## src/rtl/fifo_tx_sequencer.sv

```systemverilog
// fifo_tx_sequencer: drains a byte FIFO into a UART transmitter, one frame at a time,
// with a programmable idle gap after each completed frame.
// Ports: clk, rst (async active-low), en, gap_cycles, fifo_empty, fifo_rd_en,
//        fifo_data_out, tx_busy, tx_start, tx_data, sent_count, active.
module fifo_tx_sequencer #(
    parameter int WIDTH = 8,
    parameter int GAP_W = 8,
    parameter int CNT_W = 16
) (
    input  logic             clk,
    input  logic             rst,
    input  logic             en,
    input  logic [GAP_W-1:0] gap_cycles,
    input  logic             fifo_empty,
    output logic             fifo_rd_en,
    input  logic [WIDTH-1:0] fifo_data_out,
    input  logic             tx_busy,
    output logic             tx_start,
    output logic [WIDTH-1:0] tx_data,
    output logic [CNT_W-1:0] sent_count,
    output logic             active
);

    typedef enum logic [2:0] {
        S_IDLE,
        S_POP,
        S_LOAD,
        S_START,
        S_WAIT_ACK,
        S_WAIT_DONE,
        S_GAP
    } state_e;

    state_e             state_q, state_d;
    logic [WIDTH-1:0]   tx_data_q, tx_data_d;
    logic [CNT_W-1:0]   sent_count_q, sent_count_d;
    logic [GAP_W-1:0]   gap_cnt_q, gap_cnt_d;

    always_ff @(posedge clk or negedge rst) begin
        if (!rst) begin
            state_q      <= S_IDLE;
            tx_data_q    <= '0;
            sent_count_q <= '0;
            gap_cnt_q    <= '0;
        end else begin
            state_q      <= state_d;
            tx_data_q    <= tx_data_d;
            sent_count_q <= sent_count_d;
            gap_cnt_q    <= gap_cnt_d;
        end
    end

    always_comb begin
        state_d      = state_q;
        tx_data_d    = tx_data_q;
        sent_count_d = sent_count_q;
        gap_cnt_d    = gap_cnt_q;
        unique case (state_q)
            S_IDLE: begin
                if (en && !fifo_empty && !tx_busy) begin
                    state_d = S_POP;
                end
            end
            S_POP: begin
                state_d = S_LOAD;
            end
            S_LOAD: begin
                // FIFO read data is registered: valid the cycle after the pop.
                tx_data_d = fifo_data_out;
                state_d   = S_START;
            end
            S_START: begin
                state_d = S_WAIT_ACK;
            end
            S_WAIT_ACK: begin
                if (tx_busy) begin
                    state_d = S_WAIT_DONE;
                end
            end
            S_WAIT_DONE: begin
                if (!tx_busy) begin
                    sent_count_d = sent_count_q + CNT_W'(1);
                    if (gap_cycles == '0) begin
                        state_d = S_IDLE;
                    end else begin
                        gap_cnt_d = gap_cycles;
                        state_d   = S_GAP;
                    end
                end
            end
            S_GAP: begin
                gap_cnt_d = gap_cnt_q - GAP_W'(1);
                // Leave on the cycle the counter reads 1 so the gap is
                // exactly gap_cycles long.
                if (gap_cnt_q <= GAP_W'(1)) begin
                    gap_cnt_d = '0;
                    state_d   = S_IDLE;
                end
            end
            default: begin
                state_d = S_IDLE;
            end
        endcase
    end

    // Moore outputs: decoded from the state register only.
    assign fifo_rd_en = (state_q == S_POP);
    assign tx_start   = (state_q == S_START);
    assign active     = (state_q != S_IDLE);
    assign tx_data    = tx_data_q;
    assign sent_count = sent_count_q;

endmodule

```

## config.mk

```make
export PLATFORM = asap7
export DESIGN_NAME = fifo_tx_sequencer
export DESIGN_NICKNAME = d
export VERILOG_FILES = /design/src/rtl/fifo_tx_sequencer.sv
export SDC_FILE = /design/constraint.sdc
export NUM_CORES = 1
export LEC_CHECK = 0
export BUFFER_PORTS_ARGS = -buffer_cell BUFx2_ASAP7_75t_R
export CELL_PAD_IN_SITES_DETAIL_PLACEMENT = 1
export CELL_PAD_IN_SITES_GLOBAL_PLACEMENT = 1
export CORE_UTILIZATION = 45
export CORNER = BC
export CTS_BUF_LIST = BUFx4_ASAP7_75t_R
export DETAILED_ROUTE_END_ITERATION = 8
export GPL_TIMING_DRIVEN = 0
export PLACE_DENSITY_LB_ADDON = 0.2
export SLEW_MARGIN = 20
export SYNTH_ARGS = -nofsm -noshare
export SYNTH_HDL_FRONTEND = slang
export SYNTH_SLANG_ARGS = --single-unit
```

## constraint.sdc

```tcl
# times in ps, capacitances in fF
create_clock -name clk -period 290 [get_ports clk]
set_input_delay 58 -clock clk [delete_from_list [all_inputs] [get_ports clk]]
set_output_delay 58 -clock clk [all_outputs]
set_load 0.5 [all_outputs]
```

; After elaboration in Yosys (flattened, before gate mapping)
; Cells that the tools add are included.
[word_totals]
ff_bits = 35
in_bits = 21
output_inout_bits = 27
word_cells = 40
[op_classes]
addsub = 2
n_lt_le_gt_ge = 1
n_eq_ne = 11
muxes = 10
bitwise_logic = 1
reduce_logical = 11
[op_table]
columns = op, count
row1 = $mux W8, 3
row2 = $pmux W3 S7, 1
row3 = $add A16 B1 Y16 const B, 1
row4 = $pmux W8 S2, 1
row5 = $mux W3, 5
row6 = $ne A2 B2 Y1 const B, 5
row7 = $eq A3 B3 Y1 const B, 3
row8 = $le A8 B1 Y1 const B, 1
row9 = $logic_not A8 Y1, 1
row10 = $sub A8 B1 Y8 const B, 1
row11 = $eq A3 B2 Y1 const B, 2
row12 = $reduce_and A4 Y1, 1
row13 = $eq A3 B1 Y1 const B, 1
row14 = $logic_not A3 Y1, 1
row15 = $reduce_and A3 Y1, 1
row16 = $reduce_bool A3 Y1, 1
row17 = $logic_and A1 B1 Y1, 2
row18 = $logic_not A1 Y1, 2
row19 = $reduce_and A2 Y1, 1
row20 = $reduce_bool A2 Y1, 1
row21 = $not A1 Y1, 1

; Logic depth before layout (Yosys ltp)
; Gate-level depths: netlist (run 1).
[logic_depth]
ltp_word = 5
ltp_mapped = 8
depth_no_buf = 5

; Least setup slack after synthesis (run 1)
; OpenSTA, ideal clock, no wires.
[synth_timing]
kind = register -> register
start = register state_q[0]
end = register gap_cnt_q[0]
setup_ps = 14.6
t_arrival_ps = 202.7
required_time_ps = 275.4
slack_ps = 72.7
path_stages_with_launch = 9
path_buffers = 3
synth_period_minus_slack_ps = 217.3
path_cell_list = DFFASRHQNx1 BUFx3 INVx3 OR3x1 BUFx3 AOI211x1 BUFx3 NAND2x1 OA21x2
[synth_via]
elab_chain_cells = 3
elab_cells_between_ends = 7
cone_classes = eq/ne (4) / mux (1) / reduce/logical (2)
[synth_lines]
columns = item, line
row1 = "start, declared", 34  ; state_e state_q, state_d;
row2 = "start signal, assigned", 46  ; state_q <= state_d;
row3 = $eq A3 B3 Y1, 58  ; unique case (state_q)
row4 = $ne A2 B2 Y1 (no source line) / $reduce_bool A2 Y1 (equally long branches), n/a
row5 = $reduce_and A3 Y1 (no source line), n/a
row6 = "end signal, assigned", 49  ; gap_cnt_q <= gap_cnt_d;
row7 = "end, declared", 37  ; logic [GAP_W-1:0] gap_cnt_q, gap_cnt_d;
; Parallel ways exist; a longest one is shown, timed or not.
; A chain may end at the register's enable or synchronous reset.

; Worst setup path in the final report (run 1)
; Ends and elaborated chain as after synthesis.

==> results of run 1 <==
-- synth_stat cells --
cell type	n	area, µm²
OR5x1	4	0.467
AND2x2	6	0.525
NOR2x1	12	1.05
OAI21x1	6	0.700
OA211x2	1	0.117
AOI211x1	3	0.525
INVx4	1	0.0875
AO21x1	18	1.57
OA21x2	1	0.102
XNOR2x1	5	0.875
AOI21x1	2	0.233
BUFx6f	1	0.146
AO211x2	1	0.233
AO32x1	6	0.700
NAND2x1	2	0.175
BUFx3	5	0.437
OR2x2	2	0.175
TIEHIx1	1	0.0437
AND4x1	4	0.408
INVx1	33	1.44
AOI22x1	1	0.146
XNOR2x2	8	1.28
AO221x1	1	0.146
DFFASRHQNx1	35	13.3
AO22x1	7	0.919
OR3x1	8	0.700
OR4x1	7	0.714
BUFx2	3	0.219
INVx3	1	0.0729
AND3x1	7	0.612
-- path summary, 6_finish.rpt --
path	start	to	slack (ps)	cells after the start
max in group asynchronous	rst	tx_data[3]	230	1
worst max-delay path	state_q[0]	gap_cnt_q[0]	50	8
worst max register to register	state_q[0]	gap_cnt_q[0]	50	8
worst min register to register	sent_count[15]	sent_count[15]	43	2
min in group asynchronous	rst	sent_count[1]	36	1
worst min-delay path	fifo_data_out[1]	tx_data[1]	28	2
-- layer usage --
metal | wire (µm) | GRT usage [%]
M3 | 268 | 14.1
M4 | 45 | 2.52
M2 | 208 | 14.9
M6 | 0 | 0
M5 | 29 | 2.93
M7 | 0 | 0
-- registers in the layout (all words and copies together), names as in the netlist --
name        count
sent_count     16
state_q         3
tx_data         8
gap_cnt_q       8
-- cells by family after synthesis --
group,count (synthesis),synth area share [%]
AOI/OAI and AO/OA,47,19.2
xor gates and xnor gates,13,7.68
buffers and inverters,44,8.56
DFF,35,47.2
other,1,0.156
and+or+nand+nor,52,17.2
-- where the power goes --
group          switching (W)  leakage [nW]  internal [W]
Sequential         0.0000598          4.07      0.000260
Combinational       0.000190          11.4      0.000199
Clock              0.0000671         0.544     0.0000471
-- area by class of cell --
cell class / instances / area [µm²]
Inverter: 35 / 1.60
Buffer: 9 / 0.802
Timing Repair Buffer: 47 / 3.43
Clock inverter: 3 / 0.233
Fill cell: 454 / 23.8
Sequential cell: 35 / 13.3
Tap cell: 56 / 1.63
Multi-Input combinational cell: 112 / 12.4
Tie cell: 35 / 1.53
Clock buffer: 5 / 0.510
-- worst max-delay path: cells and delay by family, from the launching register on --
family / cells / cell delay (ps)
buf+inv: 4 / 89
compound gates: 2 / 69
flops: 1 / 40
simple gates: 2 / 26
-- stage by stage --
step	cells	power, W	cell area (µm²)	hold WS, ps
after global placement	329	0.000708	34.6	41.6
after detailed placement	329	0.000714	34.6	43.5
after global routing	337	0.000854	35.4	26.7
after CTS	337	0.000828	35.4	27.1
after floorplan	226	0.000619	29.6	40.9
final	337	0.000823	35.4	27.6
==> metrics.csv, run 1 <==
stage,metric,value,unit
status,status,"complete, no violations",
die,core area,59.2,µm²
timing,crit share post-route,82.7,%
finish,most frequent cells in the layout,"BUFx2, DFFASRHQNx1, TIEHIx1",
timing,FMAX,4170,MHz
place,Placer Congestion,0.537,
timing,Least-Margin Pin Slew,118,ps
place,Port Buf Inserts,47,
critical_path,"Data required, critical path",319,ps
die,DIE WIDTH,9.90,µm
timing,post-route minimum period,240,ps
clock_tree,Clock Tree Buf Depth,2,
finish,nets,301,
min_path,Worst Hold Class,input pin to flop,
synthesis,register area share after synthesis,47.2,%
clock_tree,Post-CTS Hold Fix Bufs,0,
timing,Clock Skews,2.56,ps
die,row cnt,28,
die,die span in y,9.90,µm
route,via count,2050,
route,initial DRC count,42,
synthesis,Syn. warnings,1,
synthesis,Post-Syn Area,28.1,µm²
route,remaining antenna violation count after routing,0,
power_and_ir_drop,Max IR drop VDD,4.30,mV
timing,setup total negative slack,0,ps
power_and_ir_drop,Power Dens Cells,23300,nW/µm²
finish,"commonest non-fill, non-tap cell in the layout",BUFx2,
clock_tree,clock root buffer master,BUFx4,
clock_tree,clock slew at reported path FFs,18,ps
timing,RSZ-0062 raised after global routing,no,
finish,Layout area overhead,25.9,%
global_route,gr usage total,7.04,%
critical_path,CP max FO,10,
die,I/O pins,48,
critical_path,cell repeated most along the worst path,BUFx3,
clock_tree,CTS tree,done,
critical_path,Setup crit start kind,flop,
route,DRT Wirelength,552,µm
critical_path,max incr delay on CP,52,ps
critical_path,critical path's slowest cell,AOI211x1,
timing,PnR worst setup slack,50.2,ps
global_route,number of global-route vias before repair,2023,
clock_tree,setup bufs post-CTS,0,
critical_path,WS Path Type,flop to flop,
timing,final hold violations,0,
synthesis,Syn Area/Cell,0.146,µm²
power_and_ir_drop,leakage power,16.0,nW
timing,Final setup viols,0,
die,Die Area,98.0,µm²
clock_tree,worst skew pair latency,42,ps
clock_tree,Num CTS Buffers,5,
global_route,first-pass GRT wire length,897,µm
clock_tree,clk sinks,35,
finish,share of cells above drive strength 1,30.2,%
synthesis,Post-Synthesis Cells,192,
critical_path,cells along the critical path,"BUFx3, INVx3, OR3x1, BUFx3, AOI211x1, BUFx3, NAND2x1, OA21x2",
place,Detailed Place HPWL,420,µm
global_route,remaining global-route overflow,0,
place,pre-CTS setup slack,53.3,ps
clock_tree,htree depth,2,
finish,Util after Layout,59.8,%
job,MaxCap Viol Count,0,
global_route,largest net degree at the start of global routing,36,
clock_tree,PostCTS Resize Cnt,0,
synthesis,Synth Register Bits,35,
timing,"Slew Viols, Final",0,
route,DR vias/cell,6.08,
critical_path,CP Data Arrival Time,269,ps
route,routed len/inst,1.64,µm
timing,Slew headroom,63.2,%
die,Initial Util,47.5,%
route,drt drc,0,
route,TritonRoute pass-1 iters,2,
finish,diode count,0,
critical_path,Worst setup EP type,flop,
synthesis,Yosys cell types,30,
(Power assumes the default switching activity.)
==> run 2: changes to the inputs <==
Settings changed: CORE_UTILIZATION 45 to 41.
Clock period 290 ps to 200 ps, I/O delays scaled along.
==> run 2 against run 1 <==
  * The run now ends with setup timing unresolved
  * Fmax increased by 19%
  * Die area grew 7.8%
  * Final cell count increased by 6.2%
  * Clock skew up 0.32 ps
  * Critical path type unchanged
  * Critical endpoint is now sent_count[12]
  * Highest routed layer unchanged
==> metrics.csv, run 2 (synthesized netlist as in run 1, its figures left out) <==
stage,metric,value,unit
status,status,"complete, but fails checks",
status,failing checks,setup timing,
place,pre-CTS setup slack,-31.6,ps
global_route,largest net degree at the start of global routing,36,
critical_path,FF-to-FF path depth,6,
route,drt drc,0,
critical_path,Worst path depth,6,
die,core area,66.5,µm²
timing,"Slew Viols, Final",0,
die,Die Area,106,µm²
finish,Fillers,495,
clock_tree,clock slew at reported path FFs,17,ps
global_route,number of global-route vias before repair,2093,
finish,"commonest non-fill, non-tap cell in the layout",BUFx2,
finish,share of cells above drive strength 1,34.2,%
clock_tree,Post-CTS Hold Fix Bufs,0,
finish,design area,37.5,µm²
timing,RSZ-0062 raised after global routing,yes,
die,die span in y,10.3,µm
critical_path,CP endpoint,sent_count[12],
die,I/O pins,48,
power_and_ir_drop,Power Dens Cells,33700,nW/µm²
critical_path,CP startpoint,state_q[1],
critical_path,"delay-heaviest family, CP",simple AND/OR/NAND/NOR gates,
critical_path,cells along the critical path,"BUFx6f, INVx5, OR5x1, OR5x1, OR3x1, XNOR2x2",
route,TritonRoute pass-1 iters,2,
finish,most frequent cells in the layout,"BUFx2, DFFASRHQNx1, TIEHIx1",
power_and_ir_drop,Max IR drop VDD,6.25,mV
critical_path,CP Data Arrival Time,230,ps
job,MaxCap Viol Count,0,
timing,crit share post-route,101,%
critical_path,critical path's slowest cell,OR5x1,
power_and_ir_drop,leakage power,18.5,nW
timing,setup total negative slack,-1.74,ps
global_route,first-pass GRT wire length,970,µm
timing,Clock Skews,2.88,ps
timing,Final setup viols,1,
timing,PnR worst setup slack,-1.74,ps
route,via count,2111,
critical_path,reg-to-reg endpoint,sent_count[12],
finish,nets,318,
clock_tree,clk sinks,35,
route,DRT Wirelength,576,µm
clock_tree,Num CTS Buffers,5,
clock_tree,Clock Tree Buf Depth,2,
finish,Layout area overhead,33.4,%
critical_path,CP max FO,4,
timing,Slew headroom,64.0,%
finish,number of flip-flops in the largest register,16,
place,Port Buf Inserts,47,
clock_tree,worst skew pair latency,41,ps
timing,Least-Margin Pin Slew,115,ps
die,row cnt,30,
finish,sequential cell area,13.3,µm²
critical_path,R2R setup slack,-2,ps
route,initial DRC count,65,
die,Initial Util,42.3,%
critical_path,"Data required, critical path",228,ps
min_path,hold path start,fifo_data_out[2],
critical_path,Setup crit start kind,flop,
clock_tree,CTS tree,done,
clock_tree,clock root buffer master,BUFx4,
place,Placer Congestion,0.521,
die,DIE WIDTH,10.3,µm
timing,post-route minimum period,202,ps
finish,area of the multi-input gates,12.4,µm²
route,M2 WL,227,µm
global_route,gr usage total,6.88,%
critical_path,CP bufs+invs,2,
finish,Util after Layout,56.4,%
min_path,Worst Hold Class,input pin to flop,
timing,FMAX,4960,MHz
place,Detailed Place HPWL,413,µm
route,M3 wire length,283,µm
route,routed wl M4,38,µm
clock_tree,htree depth,2,
route,remaining antenna violation count after routing,0,
critical_path,max incr delay on CP,45,ps
power_and_ir_drop,Final Power,0.00126,W
critical_path,WS Path Type,flop to flop,
finish,diode count,0,
route,routed len/inst,1.61,µm
critical_path,FF-to-FF Start,state_q[1],
place,Placed Area,34.8,µm²
critical_path,cell repeated most along the worst path,OR5x1,
timing,final hold violations,0,
critical_path,Worst setup EP type,flop,
global_route,remaining global-route overflow,0,
route,DR vias/cell,5.90,
run 2: cell count changes in the layout (fill, tap and decap cells not counted):
cell | previous run | this run
BUFx12f | 0 | 1
BUFx6f | 1 | 5
INVx3 | 2 | 0
BUFx4 | 5 | 6
INVx8 | 0 | 1
BUFx3 | 5 | 17
INVx2 | 1 | 2
INVx4 | 1 | 0
run 2: how the worst min path moves through the flow:
stage          cells past startpoint  slack, ps              to
2_1_floorplan                      0         23    gap_cnt_q[0]
3_3_place_gp                       2         42  sent_count[15]
3_5_place_dp                       2         42  sent_count[15]
4_1_cts                            2         10      tx_data[2]
5_1_grt                            2         10      tx_data[2]
6_report                           2         11      tx_data[2]
run 2: metrics by stage:
stage | hold WS, ps | std cells
5_1_grt | 9.68 | 358
6_report | 11.0 | 358
3_3_place_gp | 41.6 | 333
4_1_cts | 10.2 | 352
2_1_floorplan | 23.1 | 226
3_5_place_dp | 42.0 | 333
run 2: power breakdown:
| group | leakage (nW) | total, W | switching, W | internal, W |
|---|---|---|---|---|
| sequential | 4.07 | 0.000463 | 0.0000864 | 0.000377 |
| combinational | 13.9 | 0.000634 | 0.000295 | 0.000340 |
| clock | 0.522 | 0.000166 | 0.0000908 | 0.0000749 |
| total | 18.5 | 0.00126 | 0.000472 | 0.000791 |
run 2: cell type report:
cell class / count / area share [%]
flip-flops and latches: 35 / 35.4
multi-input cells: 112 / 33.0
repair buffers: 65 / 14.1
well taps: 60 / 4.67
inverters: 35 / 4.51
tie cells: 35 / 4.09
plain buffers: 8 / 2.22
clock buffers: 6 / 1.63
clock inverters: 2 / 0.311
run 2: worst reg2reg max path, stage delays in order (launching register included):
cell	delay (ps)
DFFASRHQNx1	44
BUFx6f	16
INVx5	4
OR5x1	33
OR5x1	45
OR3x1	25
XNOR2x2	21
run 2: layer usage:
metal	global-route usage (%)	vias to the layer above	part of all wire (%)
M1	-	823	-
M2	14.9	1161	39
M3	13.7	95	49
M4	2.43	32	6.6
M5	2.57	0	4.5
M6	0	0	0
M7	0	-	0
run 2: what timing repair did:
| item | CTS | global route |
|---|---|---|
| endpoints found under the setup margin | 19 | 21 |
| cloned | 0 | 1 |
| setup buffers | 11 | 6 |
| gates resized for setup | 5 | 4 |
| pin swaps | 6 | 7 |
==> run 3: changes to the inputs <==
Settings changed: ABC_AREA from default to 1, CAP_MARGIN from default to 40.
==> run 3 against run 2 <==
  * The run now ends clean
  * Non-clock buffer count down 18
  * Sequential cell count is the same
  * Clock-buffer cell count is 1 lower
  * Critical path depth decreased by 3
  * Clock power down 4%
  * Wire length is 3.1% higher
  * Largest cell class is now multi-input gates
==> metrics.csv, run 3 <==
stage,metric,value,unit
status,status,"complete, no violations",
synthesis,Synth area leaders,"DFFASRHQNx1, NOR2x1, NAND2x1",
timing,Clock Skews,2.47,ps
critical_path,Worst setup EP type,output pin,
die,Initial Util,43.0,%
power_and_ir_drop,Power Dens Cells,33200,nW/µm²
route,initial DRC count,33,
place,Port Buf Inserts,47,
place,pre-CTS setup slack,-4.67,ps
finish,diode count,0,
min_path,Worst Hold Class,input pin to flop,
timing,final hold violations,0,
finish,number of flip-flops in the largest register,16,
synthesis,post-synthesis compound-gate area fraction,12.0,%
synthesis,top cell type's share of synthesized area,40.1,%
critical_path,FF-to-FF path depth,7,
synthesis,adder-cell share of the synthesized area,0,%
power_and_ir_drop,Max IR drop VDD,5.75,mV
synthesis,Syn Area/Cell,0.133,µm²
route,drt drc,0,
timing,Hold Slack,9.53,ps
synthesis,largest family of logic cells by synthesized area,simple AND/OR/NAND/NOR gates,
finish,share of cells above drive strength 1,28.5,%
timing,Slew headroom,62.2,%
critical_path,Setup crit start kind,flop,
synthesis,register area share after synthesis,40.1,%
timing,setup total negative slack,0,ps
clock_tree,clock root buffer master,BUFx4,
die,I/O pins,48,
clock_tree,clk sinks,35,
synthesis,Synth async-reset ratio,100,%
timing,"Slew Viols, Final",0,
synthesis,Post-synth top cells,"NOR2x1, INVx1, DFFASRHQNx1, NAND2x1",
global_route,gr usage total,6.39,%
place,Placer Congestion,0.495,
clock_tree,Num CTS Buffers,5,
power_and_ir_drop,leakage power,21.4,nW
synthesis,Post-Syn Area,33.1,µm²
critical_path,R2R setup slack,6,ps
route,DRT Wirelength,594,µm
finish,"commonest non-fill, non-tap cell in the layout",BUFx2,
finish,Util after Layout,53.2,%
critical_path,CP Data Arrival Time,156,ps
finish,most frequent cells in the layout,"BUFx2, NOR2x1, INVx1",
global_route,number of global-route vias before repair,2251,
synthesis,XOR/XNOR Fraction of Synth Area,7.27,%
synthesis,Syn. warnings,1,
clock_tree,CTS tree,done,
route,DR vias/cell,5.51,
clock_tree,worst skew pair latency,41,ps
die,DIE WIDTH,11.0,µm
timing,Final setup viols,0,
route,remaining antenna violation count after routing,0,
global_route,largest net degree at the start of global routing,36,
route,routed len/inst,1.47,µm
job,MaxCap Viol Count,0,
global_route,remaining global-route overflow,0,
power_and_ir_drop,Final Power,0.00136,W
synthesis,Synth Register Bits,35,
clock_tree,clock slew at reported path FFs,18,ps
synthesis,most frequent cell after synthesis,NOR2x1,
critical_path,CP max FO,6,
synthesis,ys flop type,DFFASRHQNx1,
timing,PnR worst setup slack,4.40,ps
die,die span in y,11.0,µm
timing,post-route minimum period,196,ps
die,row cnt,32,
min_path,WHS Path Cells,2,
clock_tree,htree depth,2,
timing,crit share post-route,97.8,%
timing,FMAX,5110,MHz
clock_tree,Clock Tree Buf Depth,2,
finish,Layout area overhead,23.8,%
synthesis,cell taking the most area after synthesis,DFFASRHQNx1,
die,Die Area,121,µm²
route,via count,2226,
place,Detailed Place HPWL,467,µm
synthesis,Post-Synthesis Cells,248,
critical_path,"Data required, critical path",160,ps
synthesis,Yosys cell types,27,
synthesis,Simple-Gate Fraction of Synth Area,32.6,%
route,TritonRoute pass-1 iters,2,
timing,Least-Margin Pin Slew,121,ps
finish,nets,360,
die,core area,77.0,µm²
critical_path,WS Path Type,flop to output pin,
global_route,first-pass GRT wire length,1010,µm
## run 3: cell count changes in the layout (fill, tap and decap cells not counted), moves of 7 or more
cell / previous run / this run
INVx1: 33 / 42
NAND3x1: 0 / 8
NAND2x1: 2 / 30
NOR2x1: 12 / 43
AOI21x1: 2 / 11
BUFx3: 17 / 4
OR3x1: 8 / 1
XNOR2x2: 8 / 0
AO22x1: 7 / 0
XOR2x2: 0 / 15
## run 3: final timing paths
path / from / to
worst min-delay path: fifo_data_out[7] / tx_data[7]
max in group asynchronous: rst / tx_data[0]
worst max-delay path: state_q[1] / active
worst max register to register: state_q[1] / gap_cnt_q[4]
worst min register to register: sent_count[9] / sent_count[9]
min in group asynchronous: rst / sent_count[0]
## run 3: repair_timing
item | CTS | global route
resized for setup | 1 | 0
setup endpoints to repair | 5 | 3
hold buffers | 0 | 0
setup buffers | 2 | 1
## run 3: per-stage QoR
stage | instance area, µm² | std cells
2_1_floorplan | 34.6 | 282
3_3_place_gp | 39.9 | 393
3_5_place_dp | 39.9 | 393
4_1_cts | 40.9 | 403
5_1_grt | 41.0 | 404
6_report | 41.0 | 404
## run 3: area by class of cell
cell class,count,area [µm²]
tie cells,35,1.53
plain buffers,5,0.452
clock inverters,3,0.190
fillers,585,36.0
clock buffers,5,0.510
inverters,46,2.17
flip-flops and latches,35,13.3
repair buffers,50,3.69
multi-input cells,161,17.3
well taps,64,1.87
## run 3: cell families (layout without fill, tap and decap cells)
group	after synthesis	count (layout)
simple gates	108	108
buf+inv	51	109
xor+xnor	15	15
flops	35	35
compound gates	38	38
other cells	1	35
## run 3: critical path: stages, from the launching register on
cell and delay (ps):
DFFASRHQNx1 57, INVx3 14, OR3x1 26, BUFx2 15
## run 3: metal layers
metal	vias to the layer above	wire (µm)	track usage, %
M1	900	-	-
M2	1220	245	14.2
M3	79	287	12.6
M4	27	32	1.98
M5	0	28	2.50
M6	0	0	0
M7	-	0	0
## run 3: where the power goes
part / internal (W) / switching, W / total, W / leakage (nW)
sequential: 0.000370 / 0.0000905 / 0.000461 / 4.05
combinational: 0.000358 / 0.000382 / 0.000740 / 16.8
clock: 0.0000658 / 0.0000943 / 0.000160 / 0.495
total: 0.000794 / 0.000566 / 0.00136 / 21.4
